--- config.mk ---
export PLATFORM = asap7
export DESIGN_NAME = dqsdll_update_ctrl_flat
export DESIGN_NICKNAME = d
export VERILOG_FILES = /design/src/rtl/dqsdll_update_ctrl_pkg.sv /design/src/rtl/dqsdll_update_ctrl_if.sv /design/src/rtl/dqsdll_lock_sync.sv /design/src/rtl/dqsdll_update_ctrl.sv /design/src/flat_wrapper.sv
export SDC_FILE = /design/constraint.sdc
export NUM_CORES = 1
export LEC_CHECK = 0
export BUFFER_PORTS_ARGS = -buffer_cell BUFx2_ASAP7_75t_R
export CAP_MARGIN = 20
export CORE_ASPECT_RATIO = 0.6
export CORE_MARGIN = 2
export CORE_UTILIZATION = 45
export CORNER = TC
export DETAILED_ROUTE_END_ITERATION = 12
export SETUP_SLACK_MARGIN = 2.0
export SYNTH_ARGS = -nofsm -noshare
export SYNTH_HDL_FRONTEND = slang
export SYNTH_SLANG_ARGS = --single-unit
--- constraint.sdc ---
# times in ps, capacitances in fF
create_clock -name CLK -period 940 [get_ports CLK]
set_input_delay 141 -clock CLK [delete_from_list [all_inputs] [get_ports CLK]]
set_output_delay 141 -clock CLK [all_outputs]
set_load 3 [all_outputs]
--- src/rtl/dqsdll_update_ctrl_pkg.sv ---
// Shared types and constants for the DQSDLLC sequencing controller:
// FSM state encoding, default timing constants and counter sizing.
package dqsdll_ctrl_pkg;

  typedef enum logic [2:0] {
    IDLE      = 3'd0,
    RST_HOLD  = 3'd1,
    WAIT_LOCK = 3'd2,
    UPDATE    = 3'd3,
    TRACK     = 3'd4,
    FAIL      = 3'd5
  } dll_state_e;

  localparam int DEF_RST_CYC      = 8;
  localparam int DEF_LOCK_TIMEOUT = 1024;
  localparam int DEF_MAX_RETRY    = 3;
  localparam int DEF_UPD_CYC      = 4;
  localparam int DEF_UPD_INTERVAL = 65536;

  // One bit beyond $clog2 so a counter can hold its terminal value and saturate.
  function automatic int cnt_w(input int n);
    return $clog2(n) + 1;
  endfunction

  function automatic int max3(input int a, input int b, input int c);
    int m;
    m = (a > b) ? a : b;
    return (m > c) ? m : c;
  endfunction

endpackage

--- src/rtl/dqsdll_update_ctrl_if.sv ---
// Signal bundle between the PHY bring-up / memory controller side, the
// DQSDLLC primitive and the update controller. The controller uses the
// slave view; whoever drives requests and LOCK uses the master view.
interface dqsdll_update_ctrl_if;

  logic START;
  logic UPD_REQ;
  logic UPD_ACK;
  logic FREEZE_REQ;
  logic READY;
  logic ERR;
  logic DLL_LOCK;
  logic DLL_RST;
  logic DLL_UDDCNTLN;
  logic DLL_FREEZE;

  modport master (
    output START,
    output UPD_REQ,
    output FREEZE_REQ,
    output DLL_LOCK,
    input  UPD_ACK,
    input  READY,
    input  ERR,
    input  DLL_RST,
    input  DLL_UDDCNTLN,
    input  DLL_FREEZE
  );

  modport slave (
    input  START,
    input  UPD_REQ,
    input  FREEZE_REQ,
    input  DLL_LOCK,
    output UPD_ACK,
    output READY,
    output ERR,
    output DLL_RST,
    output DLL_UDDCNTLN,
    output DLL_FREEZE
  );

endinterface

--- src/rtl/dqsdll_lock_sync.sv ---
// Two-flop synchronizer for the DQSDLLC LOCK output plus a registered
// fall detect that pulses in the same cycle lock_s first reads low.
module dqsdll_lock_sync (
  input  logic CLK,
  input  logic RST,
  input  logic lock_in,
  output logic lock_s,
  output logic lock_fall
);

  logic lock_p0;

  // Synchronize LOCK and flag the 1->0 transition of the synchronized value.
  always_ff @(posedge CLK) begin
    if (RST) begin
      lock_p0   <= 1'b0;
      lock_s    <= 1'b0;
      lock_fall <= 1'b0;
    end else begin
      lock_p0   <= lock_in;
      lock_s    <= lock_p0;
      lock_fall <= lock_s & ~lock_p0;
    end
  end

endmodule

--- src/rtl/dqsdll_update_ctrl.sv ---
// Sequencing controller for one DQSDLLC: reset/bring-up with lock timeout
// and retry, delay-code update arbitration and freeze gating.
// Optional periodic update timer: define DQSDLL_CTRL_AUTO_UPDATE_EN.
module dqsdll_update_ctrl
  import dqsdll_ctrl_pkg::*;
#(
  parameter int RST_CYC      = DEF_RST_CYC,
  parameter int LOCK_TIMEOUT = DEF_LOCK_TIMEOUT,
  parameter int MAX_RETRY    = DEF_MAX_RETRY,
  parameter int UPD_CYC      = DEF_UPD_CYC,
  parameter int UPD_INTERVAL = DEF_UPD_INTERVAL
) (
  input logic                 CLK,
  input logic                 RST,
  dqsdll_update_ctrl_if.slave bus
);

  // One phase counter is shared by RST_HOLD, WAIT_LOCK and UPDATE; it
  // restarts from zero on every state change.
  localparam int PH_W = cnt_w(max3(RST_CYC, LOCK_TIMEOUT, UPD_CYC));
  localparam int RT_W = cnt_w(MAX_RETRY);

  localparam logic [PH_W-1:0] RST_LAST  = PH_W'(RST_CYC - 1);
  localparam logic [PH_W-1:0] LOCK_LAST = PH_W'(LOCK_TIMEOUT - 1);
  localparam logic [PH_W-1:0] UPD_LAST  = PH_W'(UPD_CYC - 1);
  localparam logic [RT_W-1:0] RT_MAX    = RT_W'(MAX_RETRY);

  dll_state_e      state, state_nxt;
  logic [PH_W-1:0] ph_cnt;
  logic [RT_W-1:0] retry_cnt;
  logic            retry_clr;
  logic            retry_inc;
  logic            for_req, for_req_nxt;
  logic            lock_s;
  logic            lock_fall;
  logic            auto_pend;
  logic            upd_entry;

  logic            dll_rst_q;
  logic            udd_n_q;
  logic            frz_q;
  logic            ready_q;
  logic            err_q;
  logic            ack_q;

  dqsdll_lock_sync u_lock_sync (
    .CLK       (CLK),
    .RST       (RST),
    .lock_in   (bus.DLL_LOCK),
    .lock_s    (lock_s),
    .lock_fall (lock_fall)
  );

  assign upd_entry = (state_nxt == UPDATE) && (state != UPDATE);

  // State register.
  always_ff @(posedge CLK) begin
    if (RST) begin
      state   <= IDLE;
      for_req <= 1'b0;
    end else begin
      state   <= state_nxt;
      for_req <= for_req_nxt;
    end
  end

  // Next-state logic and retry bookkeeping strobes.
  always_comb begin
    state_nxt   = state;
    for_req_nxt = for_req;
    retry_clr   = 1'b0;
    retry_inc   = 1'b0;
    case (state)
      IDLE: begin
        if (bus.START) begin
          state_nxt = RST_HOLD;
          retry_clr = 1'b1;
        end
      end
      RST_HOLD: begin
        if (ph_cnt == RST_LAST) state_nxt = WAIT_LOCK;
      end
      WAIT_LOCK: begin
        // Lock wins over a timeout landing in the same cycle.
        if (lock_s) begin
          state_nxt   = UPDATE;
          for_req_nxt = 1'b0;
        end else if (ph_cnt == LOCK_LAST) begin
          if (retry_cnt < RT_MAX) begin
            state_nxt = RST_HOLD;
            retry_inc = 1'b1;
          end else begin
            state_nxt = FAIL;
          end
        end
      end
      UPDATE: begin
        if (ph_cnt == UPD_LAST) state_nxt = TRACK;
      end
      TRACK: begin
        // The ack cycle masks UPD_REQ: the requester can only drop it after
        // seeing the ack, so the still-high level must not restart an update.
        if (!lock_s || lock_fall) begin
          state_nxt = RST_HOLD;
          retry_clr = 1'b1;
        end else if (bus.UPD_REQ && !ack_q && !bus.FREEZE_REQ) begin
          state_nxt   = UPDATE;
          for_req_nxt = 1'b1;
        end else if (auto_pend && !bus.FREEZE_REQ) begin
          state_nxt   = UPDATE;
          for_req_nxt = 1'b0;
        end
      end
      FAIL: begin
        if (bus.START) begin
          state_nxt = RST_HOLD;
          retry_clr = 1'b1;
        end
      end
      default: state_nxt = IDLE;
    endcase
  end

  // Phase counter: zero on every state change, otherwise saturating count.
  always_ff @(posedge CLK) begin
    if (RST) begin
      ph_cnt <= '0;
    end else if (state_nxt != state) begin
      ph_cnt <= '0;
    end else if (ph_cnt != '1) begin
      ph_cnt <= ph_cnt + PH_W'(1);
    end
  end

  // Retry counter: cleared on a fresh bring-up, bumped on each timed-out attempt.
  always_ff @(posedge CLK) begin
    if (RST) begin
      retry_cnt <= '0;
    end else if (retry_clr) begin
      retry_cnt <= '0;
    end else if (retry_inc && (retry_cnt != '1)) begin
      retry_cnt <= retry_cnt + RT_W'(1);
    end
  end

`ifdef DQSDLL_CTRL_AUTO_UPDATE_EN
  localparam int              TM_W    = cnt_w(UPD_INTERVAL);
  localparam logic [TM_W-1:0] TM_LAST = TM_W'(UPD_INTERVAL - 1);

  logic [TM_W-1:0] tmr_cnt;

  // Interval timer runs only in TRACK; expiry latches a pending request
  // that survives FREEZE_REQ until an update actually starts.
  always_ff @(posedge CLK) begin
    if (RST) begin
      tmr_cnt   <= '0;
      auto_pend <= 1'b0;
    end else if (upd_entry) begin
      tmr_cnt   <= '0;
      auto_pend <= 1'b0;
    end else if (state == TRACK) begin
      if (tmr_cnt == TM_LAST) begin
        auto_pend <= 1'b1;
      end else begin
        tmr_cnt <= tmr_cnt + TM_W'(1);
      end
    end
  end
`else
  // Without the timer, updates come only from UPD_REQ and UPD_INTERVAL has
  // no consumer.
  logic unused_upd_interval;
  logic unused_upd_entry;
  assign auto_pend           = 1'b0;
  assign unused_upd_interval = ^UPD_INTERVAL;
  assign unused_upd_entry    = upd_entry;
`endif

  // Registered outputs decoded from the state being entered.
  always_ff @(posedge CLK) begin
    if (RST) begin
      dll_rst_q <= 1'b1;
      udd_n_q   <= 1'b1;
      frz_q     <= 1'b0;
      ready_q   <= 1'b0;
      err_q     <= 1'b0;
      ack_q     <= 1'b0;
    end else begin
      dll_rst_q <= (state_nxt == IDLE) || (state_nxt == RST_HOLD) ||
                   (state_nxt == FAIL);
      udd_n_q   <= (state_nxt != UPDATE);
      frz_q     <= (state_nxt == TRACK) && bus.FREEZE_REQ;
      ready_q   <= (state_nxt == TRACK);
      err_q     <= (state_nxt == FAIL);
      ack_q     <= (state == UPDATE) && (state_nxt == TRACK) && for_req;
    end
  end

  assign bus.DLL_RST      = dll_rst_q;
  assign bus.DLL_UDDCNTLN = udd_n_q;
  assign bus.DLL_FREEZE   = frz_q;
  assign bus.READY        = ready_q;
  assign bus.ERR          = err_q;
  assign bus.UPD_ACK      = ack_q;

endmodule
--- src/flat_wrapper.sv ---
// flat-port wrapper written by rule: the top's interface ports become plain ports
module dqsdll_update_ctrl_flat import dqsdll_ctrl_pkg::*;
#(
  parameter int RST_CYC      = DEF_RST_CYC,
  parameter int LOCK_TIMEOUT = DEF_LOCK_TIMEOUT,
  parameter int MAX_RETRY    = DEF_MAX_RETRY,
  parameter int UPD_CYC      = DEF_UPD_CYC,
  parameter int UPD_INTERVAL = DEF_UPD_INTERVAL
)
  (CLK, RST, bus_START, bus_UPD_REQ, bus_FREEZE_REQ, bus_DLL_LOCK, bus_UPD_ACK, bus_READY, bus_ERR, bus_DLL_RST, bus_DLL_UDDCNTLN, bus_DLL_FREEZE);
  dqsdll_update_ctrl_if bus_i ();
  input logic CLK;
  input logic RST;
  input wire logic [$bits(bus_i.START)-1:0] bus_START;
  input wire logic [$bits(bus_i.UPD_REQ)-1:0] bus_UPD_REQ;
  input wire logic [$bits(bus_i.FREEZE_REQ)-1:0] bus_FREEZE_REQ;
  input wire logic [$bits(bus_i.DLL_LOCK)-1:0] bus_DLL_LOCK;
  output wire logic [$bits(bus_i.UPD_ACK)-1:0] bus_UPD_ACK;
  output wire logic [$bits(bus_i.READY)-1:0] bus_READY;
  output wire logic [$bits(bus_i.ERR)-1:0] bus_ERR;
  output wire logic [$bits(bus_i.DLL_RST)-1:0] bus_DLL_RST;
  output wire logic [$bits(bus_i.DLL_UDDCNTLN)-1:0] bus_DLL_UDDCNTLN;
  output wire logic [$bits(bus_i.DLL_FREEZE)-1:0] bus_DLL_FREEZE;
  assign bus_i.START = bus_START;
  assign bus_i.UPD_REQ = bus_UPD_REQ;
  assign bus_i.FREEZE_REQ = bus_FREEZE_REQ;
  assign bus_i.DLL_LOCK = bus_DLL_LOCK;
  assign bus_UPD_ACK = bus_i.UPD_ACK;
  assign bus_READY = bus_i.READY;
  assign bus_ERR = bus_i.ERR;
  assign bus_DLL_RST = bus_i.DLL_RST;
  assign bus_DLL_UDDCNTLN = bus_i.DLL_UDDCNTLN;
  assign bus_DLL_FREEZE = bus_i.DLL_FREEZE;
  dqsdll_update_ctrl #(.RST_CYC(RST_CYC), .LOCK_TIMEOUT(LOCK_TIMEOUT), .MAX_RETRY(MAX_RETRY), .UPD_CYC(UPD_CYC), .UPD_INTERVAL(UPD_INTERVAL)) u_core (.CLK(CLK), .RST(RST), .bus(bus_i));
endmodule
# Word level (Yosys, flattened, before mapping)
# Cells that the tools add are included.
[classes]
add_sub_neg = 2
magnitude_cmp = 1
n_eq_ne = 18
muxes = 20
bitwise = 2
n_reduce_logical = 19
[ops]
columns = ["operator", "n"]
rows = [
  ["two-way mux 3 bit", 8],
  ["one-hot mux 3 bit (5 select lines)", 1],
  ["== test 3 bit (second input constant)", 4],
  ["adder 11 x 1 -> 11 bit (second input constant)", 1],
  ["== test 11 x 10 -> 1 bit (second input constant)", 1],
  ["== test 11 x 2 -> 1 bit (second input constant)", 1],
  ["== test 11 x 3 -> 1 bit (second input constant)", 1],
  ["!= test 11 bit (second input constant)", 1],
  ["two-way mux 1 bit", 9],
  ["== test 3 x 1 -> 1 bit (second input constant)", 2],
  ["== test 3 x 2 -> 1 bit (second input constant)", 2],
  ["logical AND 1 bit", 6],
  ["zero test 3 bit", 2],
  ["OR reduction 2 bit", 3],
  ["!= test 2 bit (second input constant)", 2],
  ["one-hot mux 1 bit (2 select lines)", 2],
  ["AND reduction 4 bit", 1],
  ["adder 3 x 1 -> 3 bit (second input constant)", 1],
  ["zero test 1 bit", 3],
  ["logical OR 1 bit", 3],
  ["< comparator 3 x 2 -> 1 bit (second input constant)", 1],
  ["!= test 3 x 2 -> 1 bit (second input constant)", 1],
  ["!= test 3 bit", 1],
  ["!= test 3 bit (second input constant)", 1],
  ["4 further kinds", 4],
]
[word_totals]
ff_bits = 27
wordCells = 75

# Logic depth before layout (Yosys ltp)
# Gate-level depths: netlist (run 1).
[depth]
ltp_word = 9
depth_mapped = 8
depth_no_buf = 6

# By module
# From an unflattened synthesis (run 1), not the netlist that was laid out.
[hier_totals]
hier_cells = 154
area_unflattened_um2 = 19.479
[by_module_without_submodules]
columns = ["mod", "n_inst", "cells_per_inst", "area_per_inst_um2", "seq_area_each_um2"]
rows = [
  ["dqsdll_update_ctrl", 1, 145, 18.152, 6.998],
  ["dqsdll_lock_sync", 1, 9, 1.327, 0.875],
]

# Least setup slack after synthesis (run 1)
# No wires, ideal clock.
[synth_path]
path_kind = "input -> register"
start = "in bus_START"
end = "reg u_core.ph_cnt[1]"
setup_time_ps = 20.5
t_arrival_ps = 335.6
required_ps = 919.5
setup_slack_ps = 583.8
stages = 6
n_path_buf = 1
cell_sequence = "OA211x2 -> AO21x1 -> OR4x1 -> XNOR2x2 -> BUFx2 -> AND4x2"
[synth_between]
elab_chain_len = 4
[synth_lines]
columns = ["item", "line", "source"]
rows = [
  ["start: declaration", "flat_wrapper.sv:14", "input wire logic [$bits(bus_i.START)-1:0] bus_START;"],
  ["two-way mux 3 bit", "dqsdll_update_ctrl.sv:75, dqsdll_update_ctrl.sv:115", ""],
  ["one-hot mux 3 bit (5 select lines)", "dqsdll_update_ctrl.sv:73", "case (state)"],
  ["!= test 3 bit", "dqsdll_update_ctrl.sv:128", "end else if (state_nxt != state) begin"],
  ["OR reduction 2 bit (no line)", "n/a", ""],
  ["end signal: assignment", "dqsdll_update_ctrl.sv:131", "ph_cnt <= ph_cnt + PH_W'(1);"],
  ["end: declaration", "dqsdll_update_ctrl.sv:29", "logic [PH_W-1:0] ph_cnt;"],
]
# No other way between the ends.
# A chain may end at the register's enable or synchronous reset.

# Final worst setup path (run 1)
[layout_path]
start = "reg u_core.ph_cnt[2]"
end = "reg u_core.ph_cnt[0]"
[layout_between]
elab_chain_len = 6
[layout_lines]
columns = ["item", "line", "source"]
rows = [
  ["== test 11 x 10 -> 1 bit", "dqsdll_update_ctrl.sv:88", "end else if (ph_cnt == LOCK_LAST) begin"],
  ["two-way mux 3 bit", "dqsdll_update_ctrl.sv:88", ""],
  ["two-way mux 3 bit", "dqsdll_update_ctrl.sv:85", "if (lock_s) begin"],
  ["one-hot mux 3 bit (5 select lines)", "dqsdll_update_ctrl.sv:73", ""],
  ["!= test 3 bit", "dqsdll_update_ctrl.sv:128", ""],
  ["OR reduction 2 bit (no line)", "n/a", ""],
]
# Parallel ways exist; a longest one is shown, timed or not.

==> qor.tcl, run 1 <==
set qor(number_of_port_buffers) 11
set qor(commonest_non_fill_non_tap_cells_in_the_layout) {27 x DFFHQNx1_ASAP7_75t_R, 18 x INVx1_ASAP7_75t_R, 15 x BUFx2_ASAP7_75t_R}
set qor(finalHoldViolCount) 0
set qor(placed_area_um2) 20.8
set qor(floorplan.rows) 18
set qor(floorplan.initialDensity_pct) 47.8
set qor(wl_per_instance_um) 1.75
set qor(post_synth_num_cell_types) 31
set qor(fin_util_pct) 51.5
set qor(path_max_fanout) 11
set qor(status) {complete, no violations}
set qor(static-leakage-power_nw) 18.3
set qor(cts_tree) {built}
set qor(largest_register_ffs) 11
set qor(dr.pass1.iters) 2
set qor(die_width_um) 12.5
set qor(grt_overflow) 0
set qor(final_cell_area_um2) 21.1
set qor(synth.net_count) 153
set qor(final.setup.tns_ps) 0
set qor(postLayoutSetupSlackWorst_ps) 548
set qor(count_of_final_max_slew_check_failures) 0
set qor(layout.nets) 163
set qor(layout_min_cycle_time_ps) 392
set qor(die-area_um2) 114
set qor(yosys_warnings) 1
set qor(worst_r2r_startpoint) {u_core.ph_cnt[2]$_SDFFE_PP0P_}
set qor(post_cts_resize_count) 0
set qor(largest_register) {u_core.ph_cnt}
set qor(clockBufferDepth) 2
set qor(worstHoldStart) {u_core.retry_cnt[1]$_SDFFE_PP0P_}
set qor(yosys_register_bits) 27
set qor(cts_num_sinks) 27
set qor(grt_pass1_vias) 1140
set qor(endpoint_of_the_lowest_slack_register_to_register_path) {u_core.ph_cnt[0]$_SDFFE_PP0P_}
set qor(worst_ir_drop_vdd_uv) 679
set qor(route.antenna.remaining_nets) 0
set qor(reg2regPathDepth) 6
set qor(syn_inst) 147
set qor(boundaryPins) 12
set qor(post-place-cells) 188
set qor(hold_path_class) {reg -> reg}
set qor(initialDrtViolationCount) 24
set qor(critical_path_required_ps) 993
set qor(wl_um) 336
set qor(rsz_0062_raised_after_global_routing) {false}
set qor(final_cells) 192
set qor(destination_of_the_worst_hold_path) {u_core.retry_cnt[1]$_SDFFE_PP0P_}
set qor(grt_start_max_net_pins) 15
set qor(layout.cells.most_common) {DFFHQNx1_ASAP7_75t_R}
set qor(path_clk_slew_ps) 43
set qor(critPathArrivalTime_ps) 446
set qor(setup_violations) 0
set qor(critical_path.startpoint_type) {flip-flop}
set qor(holdBufCountCts) 0
set qor(max_freq_mhz) 2550
set qor(fin_total_pwr_uw) 54.7
set qor(finalCritPeriodShare_pct) 41.7
set qor(detailedPlace.worstSlack_ps) 550
set qor(layout-drive-gt1-share_pct) 30.8
set qor(detail_route.drc_violations) 0
set qor(clock_skew_ps) 5.84
set qor(vias) 1346
set qor(chipHeight_um) 9.11
set qor(max-cap-violations) 0
set qor(level_count_of_the_clock_h_tree) 1
set qor(biggestRegsByFlops) {u_core.ph_cnt x11, u_core.retry_cnt x3, u_core.state x3}
set qor(slew_headroom_pct) 65.0
set qor(clock_buffer_count_from_cts) 3
set qor(clockRootBuffer) {BUFx2_ASAP7_75t_R}
set qor(worstHoldPathCells) 1
set qor(post_cts.repair.setup_buffers) 0
set qor(timing.hold.ws_ps) 52.0
set qor(fp.coreArea_um2) 40.9
set qor(cp-end-kind) {flip-flop}
set qor(critPathKind) {reg -> reg}
set qor(setup.reg_to_reg.worst_slack_ps) 548
set qor(clk-insertion-delay-late_ps) 52
set qor(insertedDiodeCount) 0
set qor(yosysSeqAreaShare_pct) 40.2
set qor(gp_routability_congestion) 0.550
set qor(dp.final_hpwl_um) 264
set qor(netlist_area_um2) 19.6
set qor(route.detailed.vias_per_inst) 7.01
set qor(areaGrowthSynthToFinish_pct) 7.59
set qor(syn-mean-instance-area_um2) 0.133
set qor(powerDensity_nw_per_um2) 2600
set qor(actual_transition_at_the_worst_max_transition_pin_ps) 112
set qor(first_pass_grt_wire_length_um) 543
set qor(globalRouteTotalUtil_pct) 3.74
[worst max-delay path by stage]
stage | start | slack [ps] | endpoint
global placement | bus_UPD_REQ | 555 | u_core.ph_cnt[0]$_SDFFE_PP0P_
global route | u_core.ph_cnt[2]$_SDFFE_PP0P_ | 529 | u_core.ph_cnt[0]$_SDFFE_PP0P_
CTS | u_core.ph_cnt[2]$_SDFFE_PP0P_ | 543 | u_core.ph_cnt[0]$_SDFFE_PP0P_
detailed placement | u_core.ph_cnt[2]$_SDFFE_PP0P_ | 550 | u_core.ph_cnt[0]$_SDFFE_PP0P_
finish | u_core.ph_cnt[2]$_SDFFE_PP0P_ | 548 | u_core.ph_cnt[0]$_SDFFE_PP0P_
floorplan | bus_START | 584 | u_core.ph_cnt[1]$_SDFFE_PP0P_
[cell families after synthesis]
kind of cell | count (synthesis) | share of synthesized area [%]
DFF | 27 | 40.2
buffers and inverters | 25 | 7.67
and+or+nand+nor | 61 | 30.2
xor gates and xnor gates | 7 | 5.81
AOI/OAI and AO/OA | 27 | 16.2
[power breakdown]
group          internal [mW]  leakage (nW)  total [mW]  switching [mW]
combinational        0.00211          12.1     0.00544         0.00332
sequential            0.0344          5.92      0.0352        0.000753
clock                0.00436         0.273      0.0141         0.00971
[cells in the mapped netlist (all sizes together)]
cell | n | area [um^2]
OR3 | 6 | 0.525
AOI21 | 4 | 0.467
AO221 | 1 | 0.146
OA211 | 3 | 0.350
DFFHQN | 27 | 7.87
AOI211 | 1 | 0.175
AO21 | 7 | 0.612
OR4 | 2 | 0.219
AOI22 | 1 | 0.146
AND4 | 7 | 0.773
AOI221 | 2 | 0.408
NAND2 | 7 | 0.612
OAI21 | 3 | 0.350
NOR2 | 12 | 1.05
AND5 | 6 | 0.700
OR5 | 3 | 0.365
XOR2 | 4 | 0.656
BUF | 6 | 0.656
AND2 | 5 | 0.437
INV | 19 | 0.846
OR2 | 1 | 0.0875
OA21 | 5 | 0.510
AND3 | 12 | 1.14
XNOR2 | 3 | 0.481
[per-layer routing]
layer | track usage [%] | vias up | routed length (um)
M1 | - | 532 | -
M3 | 5.99 | 77 | 135
M2 | 9.88 | 729 | 153
M6 | 0 | 0 | 0
M7 | 0 | - | 0
M5 | 0.604 | 0 | 7
M4 | 1.81 | 8 | 41
[worst max-delay path: stages (launching register included)]
cell                  delay (ps)
DFFHQNx1_ASAP7_75t_R          84
OR5x1_ASAP7_75t_R             71
OR5x1_ASAP7_75t_R             61
AOI221x1_ASAP7_75t_R          20
OA21x2_ASAP7_75t_R            30
AOI221x1_ASAP7_75t_R          57
OA211x2_ASAP7_75t_R           70
[final cells by class]
cell class | instances | area [um^2]
clock buffer | 4 | 0.292
multi-input combinational | 95 | 10.2
inverter | 19 | 0.846
sequential | 27 | 7.87
tap | 36 | 1.05
timing repair buffer | 11 | 0.802
fill | 210 | 19.9
Power figures use the tool's default switching activity.
==> run 2: changes to the inputs <==
- clock period: 940 -> 410 ps (I/O delays scaled with it)
==> qor.tcl, run 2 (same netlist as run 1, synthesis figures left out) <==
set qor(destination_of_the_worst_hold_path) {u_core.u_lock_sync.lock_p0$_SDFF_PP0_}
set qor(largest_register) {u_core.ph_cnt}
set qor(post_cts_resize_count) 0
set qor(grt_util_m3_pct) 5.42
set qor(rsz_0062_raised_after_global_routing) {false}
set qor(dr.pass1.iters) 3
set qor(worst_r2r_startpoint) {u_core.ph_cnt[2]$_SDFFE_PP0P_}
set qor(wl_per_instance_um) 1.66
set qor(grt_start_max_net_pins) 15
set qor(critical_path.startpoint_type) {flip-flop}
set qor(static-leakage-power_nw) 18.4
set qor(hold_path_class) {in -> reg}
set qor(layout.cells.most_common) {DFFHQNx1_ASAP7_75t_R}
set qor(global_route.peak_usage_layer) {M2}
set qor(fin_util_pct) 51.7
set qor(clockRootBuffer) {BUFx2_ASAP7_75t_R}
set qor(clock_skew_ps) 4.69
set qor(level_count_of_the_clock_h_tree) 1
set qor(path_max_fanout) 10
set qor(cp-end-kind) {flip-flop}
set qor(layout.nets) 164
set qor(use_m4_pct) 1.85
set qor(powerDensity_nw_per_um2) 5950
set qor(critPathArrivalTime_ps) 396
set qor(number_of_port_buffers) 11
set qor(detail_route.drc_violations) 0
set qor(finalHoldViolCount) 0
set qor(commonest_non_fill_non_tap_cells_in_the_layout) {27 x DFFHQNx1_ASAP7_75t_R, 18 x INVx1_ASAP7_75t_R, 15 x BUFx2_ASAP7_75t_R}
set qor(layout_min_cycle_time_ps) 343
set qor(slew_headroom_pct) 76.4
set qor(path_clk_slew_ps) 44
set qor(largest_register_ffs) 11
set qor(cts_tree) {built}
set qor(setup_violations) 0
set qor(count_of_final_max_slew_check_failures) 0
set qor(biggestRegsByFlops) {u_core.ph_cnt x11, u_core.retry_cnt x3, u_core.state x3}
set qor(die_width_um) 12.5
set qor(clk-insertion-delay-late_ps) 51
set qor(floorplan.initialDensity_pct) 47.8
set qor(critical_path_required_ps) 463
set qor(grt_pass1_vias) 1130
set qor(insertedDiodeCount) 0
set qor(final.setup.tns_ps) 0
set qor(worstHoldStart) {bus_DLL_LOCK}
set qor(finalCritPeriodShare_pct) 83.6
set qor(dp.final_hpwl_um) 250
set qor(chipHeight_um) 9.11
set qor(max-cap-violations) 0
set qor(globalRouteTotalUtil_pct) 3.54
set qor(first_pass_grt_wire_length_um) 519
set qor(route.detailed.vias_per_inst) 6.72
set qor(fillers) 206
set qor(die-area_um2) 114
set qor(worst_ir_drop_vdd_uv) 1580
set qor(worstHoldPathCells) 2
set qor(critPathKind) {reg -> reg}
set qor(grt_overflow) 0
set qor(floorplan.rows) 18
set qor(clockBufferDepth) 2
set qor(max_freq_mhz) 2920
set qor(cts_num_sinks) 27
set qor(initialDrtViolationCount) 40
set qor(holdBufCountCts) 0
set qor(endpoint_of_the_lowest_slack_register_to_register_path) {u_core.ph_cnt[1]$_SDFFE_PP0P_}
set qor(layout-drive-gt1-share_pct) 31.2
set qor(route.antenna.remaining_nets) 0
set qor(fp.coreArea_um2) 40.9
set qor(reg2regPathDepth) 7
set qor(clock_buffer_count_from_cts) 3
set qor(post_cts.repair.setup_buffers) 0
set qor(wl_um) 321
set qor(actual_transition_at_the_worst_max_transition_pin_ps) 75.6
set qor(setup.reg_to_reg.worst_slack_ps) 67
set qor(status) {complete, no violations}
set qor(gp_routability_congestion) 0.543
set qor(grt.m2_usage_pct) 9.50
set qor(boundaryPins) 12
set qor(vias) 1297
set qor(areaGrowthSynthToFinish_pct) 8.04
## run 2: changes by cell type in the layout (fill, tap and decap cells not counted)
cell,change
BUFx3_ASAP7_75t_R,+1
## run 2: stage by stage
stage | worst slack [ps] | hold WS, ps | total power [mW] | std cells | instance area (um^2)
5_1_grt | 59.0 | 17.0 | 0.129 | 193 | 21.2
6_report | 67.4 | 20.2 | 0.126 | 193 | 21.2
3_5_place_dp | 74.2 | 53.1 | 0.0968 | 189 | 20.9
2_1_floorplan | 78.7 | 51.2 | 0.0953 | 147 | 19.6
4_1_cts | 69.5 | 20.0 | 0.126 | 193 | 21.2
3_3_place_gp | 74.4 | 52.4 | 0.0968 | 189 | 20.9
## run 2: layout make-up
| type | instances | area [um^2] | share of cell area (%) |
|---|---|---|---|
| Tap cell | 36 | 1.05 | 4.96 |
| Timing Repair Buffer | 12 | 0.889 | 4.20 |
| Sequential cell | 27 | 7.87 | 37.2 |
| Clock buffer | 4 | 0.292 | 1.38 |
| Multi-Input combinational cell | 95 | 10.2 | 48.2 |
| Inverter | 19 | 0.846 | 4.00 |
## run 2: worst max-delay path by stage
stage | from | endpoint | cells after the start
2_1_floorplan | u_core.ph_cnt[3]$_SDFFE_PP0P_ | u_core.ph_cnt[1]$_SDFFE_PP0P_ | 7
3_3_place_gp | u_core.ph_cnt[3]$_SDFFE_PP0P_ | u_core.ph_cnt[7]$_SDFFE_PP0P_ | 6
3_5_place_dp | u_core.ph_cnt[2]$_SDFFE_PP0P_ | u_core.ph_cnt[9]$_SDFFE_PP0P_ | 7
4_1_cts | u_core.ph_cnt[2]$_SDFFE_PP0P_ | u_core.ph_cnt[3]$_SDFFE_PP0P_ | 7
5_1_grt | u_core.ph_cnt[3]$_SDFFE_PP0P_ | u_core.ph_cnt[7]$_SDFFE_PP0P_ | 6
6_report | u_core.ph_cnt[2]$_SDFFE_PP0P_ | u_core.ph_cnt[1]$_SDFFE_PP0P_ | 7
## run 2: power breakdown
group / internal [mW] / switching [mW]
clock network: 0.0100 / 0.0226
logic: 0.00502 / 0.00762
registers: 0.0790 / 0.00170
total: 0.0940 / 0.0319
## run 2: metal layers
layer  vias up  part of all wire (%)  wire (um)
M1         534                     -          -
M4          10                    12         40
M5           0                   1.9          6
M6           0                     0          0
M2         669                    46        149
M7           -                     0          0
M3          84                    39        124
## run 2: critical path, stage by stage, from the launching register on
cell,delay (ps)
DFFHQNx1_ASAP7_75t_R,84
OR5x1_ASAP7_75t_R,71
OR5x1_ASAP7_75t_R,61
AOI221x1_ASAP7_75t_R,20
OA21x2_ASAP7_75t_R,31
AOI221x1_ASAP7_75t_R,21
BUFx3_ASAP7_75t_R,34
AND4x2_ASAP7_75t_R,23
==> run 3: changes to the inputs <==
- PLACE_DENSITY: default -> 0.67
- clock period: 410 -> 295 ps (I/O delays scaled with it)
==> qor.tcl, run 3 (same netlist as run 1, synthesis figures left out) <==
set qor(status) {finished, violations left}
set qor(violations) {negative setup slack}
set qor(critPathKind) {reg -> reg}
set qor(grt_pass1_vias) 1474
set qor(max_freq_mhz) 3180
set qor(detailedPlace.worstSlack_ps) -17.5
set qor(route.detailed.vias_per_inst) 6.46
set qor(dr.pass1.iters) 3
set qor(biggestRegsByFlops) {u_core.ph_cnt x11, u_core.retry_cnt x3, u_core.state x3}
set qor(level_count_of_the_clock_h_tree) 1
set qor(finalHoldViolCount) 0
set qor(hold_path_class) {in -> reg}
set qor(grt_start_max_net_pins) 16
set qor(floorplan.rows) 18
set qor(wl_um) 397
set qor(reg2regPathDepth) 8
set qor(number_of_port_buffers) 11
set qor(critical_path.startpoint_type) {flip-flop}
set qor(cp-end-kind) {flip-flop}
set qor(globalRouteTotalUtil_pct) 4.44
set qor(clockBufferDepth) 2
set qor(critPathArrivalTime_ps) 368
set qor(boundaryPins) 12
set qor(die-area_um2) 114
set qor(largest_register_ffs) 11
set qor(fin_util_pct) 62.4
set qor(rsz_0062_raised_after_global_routing) {true}
set qor(path_clk_slew_ps) 48
set qor(powerDensity_nw_per_um2) 7650
set qor(clk-insertion-delay-late_ps) 53
set qor(static-leakage-power_nw) 27.1
set qor(cts_tree) {built}
set qor(final_cells) 237
set qor(final.setup.tns_ps) -163
set qor(actual_transition_at_the_worst_max_transition_pin_ps) 71.4
set qor(cts_num_sinks) 27
set qor(post-place-cells) 220
set qor(insertedDiodeCount) 0
set qor(postLayoutSetupSlackWorst_ps) -19.7
set qor(clockRootBuffer) {BUFx2_ASAP7_75t_R}
set qor(critical_path_required_ps) 348
set qor(detail_route.drc_violations) 0
set qor(layout_min_cycle_time_ps) 315
set qor(final_cell_area_um2) 25.5
set qor(fin_total_pwr_uw) 195
set qor(clock_buffer_count_from_cts) 3
set qor(chipHeight_um) 9.11
set qor(setup_violations) 11
set qor(dp.final_hpwl_um) 307
set qor(layout.cells.most_common) {BUFx3_ASAP7_75t_R}
set qor(die_width_um) 12.5
set qor(layout.nets) 208
set qor(layout-drive-gt1-share_pct) 47.8
set qor(placed_area_um2) 23.8
set qor(commonest_non_fill_non_tap_cells_in_the_layout) {42 x BUFx3_ASAP7_75t_R, 27 x DFFHQNx1_ASAP7_75t_R, 17 x INVx1_ASAP7_75t_R}
set qor(first_pass_grt_wire_length_um) 657
set qor(timing.hold.ws_ps) 5.53
set qor(largest_register) {u_core.ph_cnt}
set qor(worst_ir_drop_vdd_uv) 2420
set qor(grt_overflow) 0
set qor(max-cap-violations) 0
set qor(path_max_fanout) 6
set qor(gp_routability_congestion) 0.566
set qor(clock_skew_ps) 6.61
set qor(initialDrtViolationCount) 61
set qor(wl_per_instance_um) 1.68
set qor(finalCritPeriodShare_pct) 107
set qor(route.antenna.remaining_nets) 0
set qor(areaGrowthSynthToFinish_pct) 30.4
set qor(floorplan.initialDensity_pct) 47.8
set qor(fp.coreArea_um2) 40.9
set qor(slew_headroom_pct) 77.7
set qor(count_of_final_max_slew_check_failures) 0
set qor(worstHoldPathCells) 2
set qor(vias) 1532
-- run 3: cell count changes in the layout (fill, tap and decap cells not counted), sizes merged --
cell,change
BUF,+43
XNOR2,+1
-- run 3: area by class of cell --
type	count	area [um^2]
clock buffers	4	0.423
multi-input cells	96	10.6
inverters	19	0.860
flip-flops and latches	27	7.87
well taps	36	1.05
repair buffers	55	4.69
fillers	215	15.4
-- run 3: per-layer routing --
metal / vias up / GRT usage, % / wire length (um)
M4: 13 / 1.53 / 44
M6: 0 / 0 / 0
M5: 0 / 0.793 / 8
M3: 93 / 8.26 / 177
M1: 621 / - / -
M7: - / 0 / 0
M2: 805 / 10.9 / 167
-- run 3: where the power goes --
group / leakage [nW] / total (mW) / switching (mW) / internal (mW)
Sequential: 5.92 / 0.112 / 0.00197 / 0.110
Combinational: 20.6 / 0.0260 / 0.0135 / 0.0125
Clock: 0.512 / 0.0575 / 0.0328 / 0.0248
-- run 3: final timing paths --
path                                          endpoint  slack [ps]                                  start
hold / removal        u_core.bus.DLL_FREEZE$_SDFF_PP0_           6                         bus_FREEZE_REQ
setup / recovery         u_core.ph_cnt[4]$_SDFFE_PP0P_         -20          u_core.ph_cnt[7]$_SDFFE_PP0P_
hold reg to reg   u_core.u_lock_sync.lock_s$_SDFF_PP0_          53  u_core.u_lock_sync.lock_p0$_SDFF_PP0_
setup reg to reg         u_core.ph_cnt[4]$_SDFFE_PP0P_         -20          u_core.ph_cnt[7]$_SDFFE_PP0P_
-- run 3: worst max-delay path, stage by stage (launching register included) --
cell,delay [ps]
DFFHQNx1_ASAP7_75t_R,64
BUFx3_ASAP7_75t_R,24
OR3x1_ASAP7_75t_R,31
OR5x1_ASAP7_75t_R,56
AOI221x1_ASAP7_75t_R,22
OA21x2_ASAP7_75t_R,28
AOI221x1_ASAP7_75t_R,37
BUFx3_ASAP7_75t_R,35
AND4x2_ASAP7_75t_R,18
-- run 3: what timing repair did --
item                       CTS  global route
resized for setup            3             0
hold endpoints to repair     0             1
setup endpoints to repair   12            14
cloned                       1             0
setup buffers                6             6
hold buffers                 0             1
pin swaps                   11            12
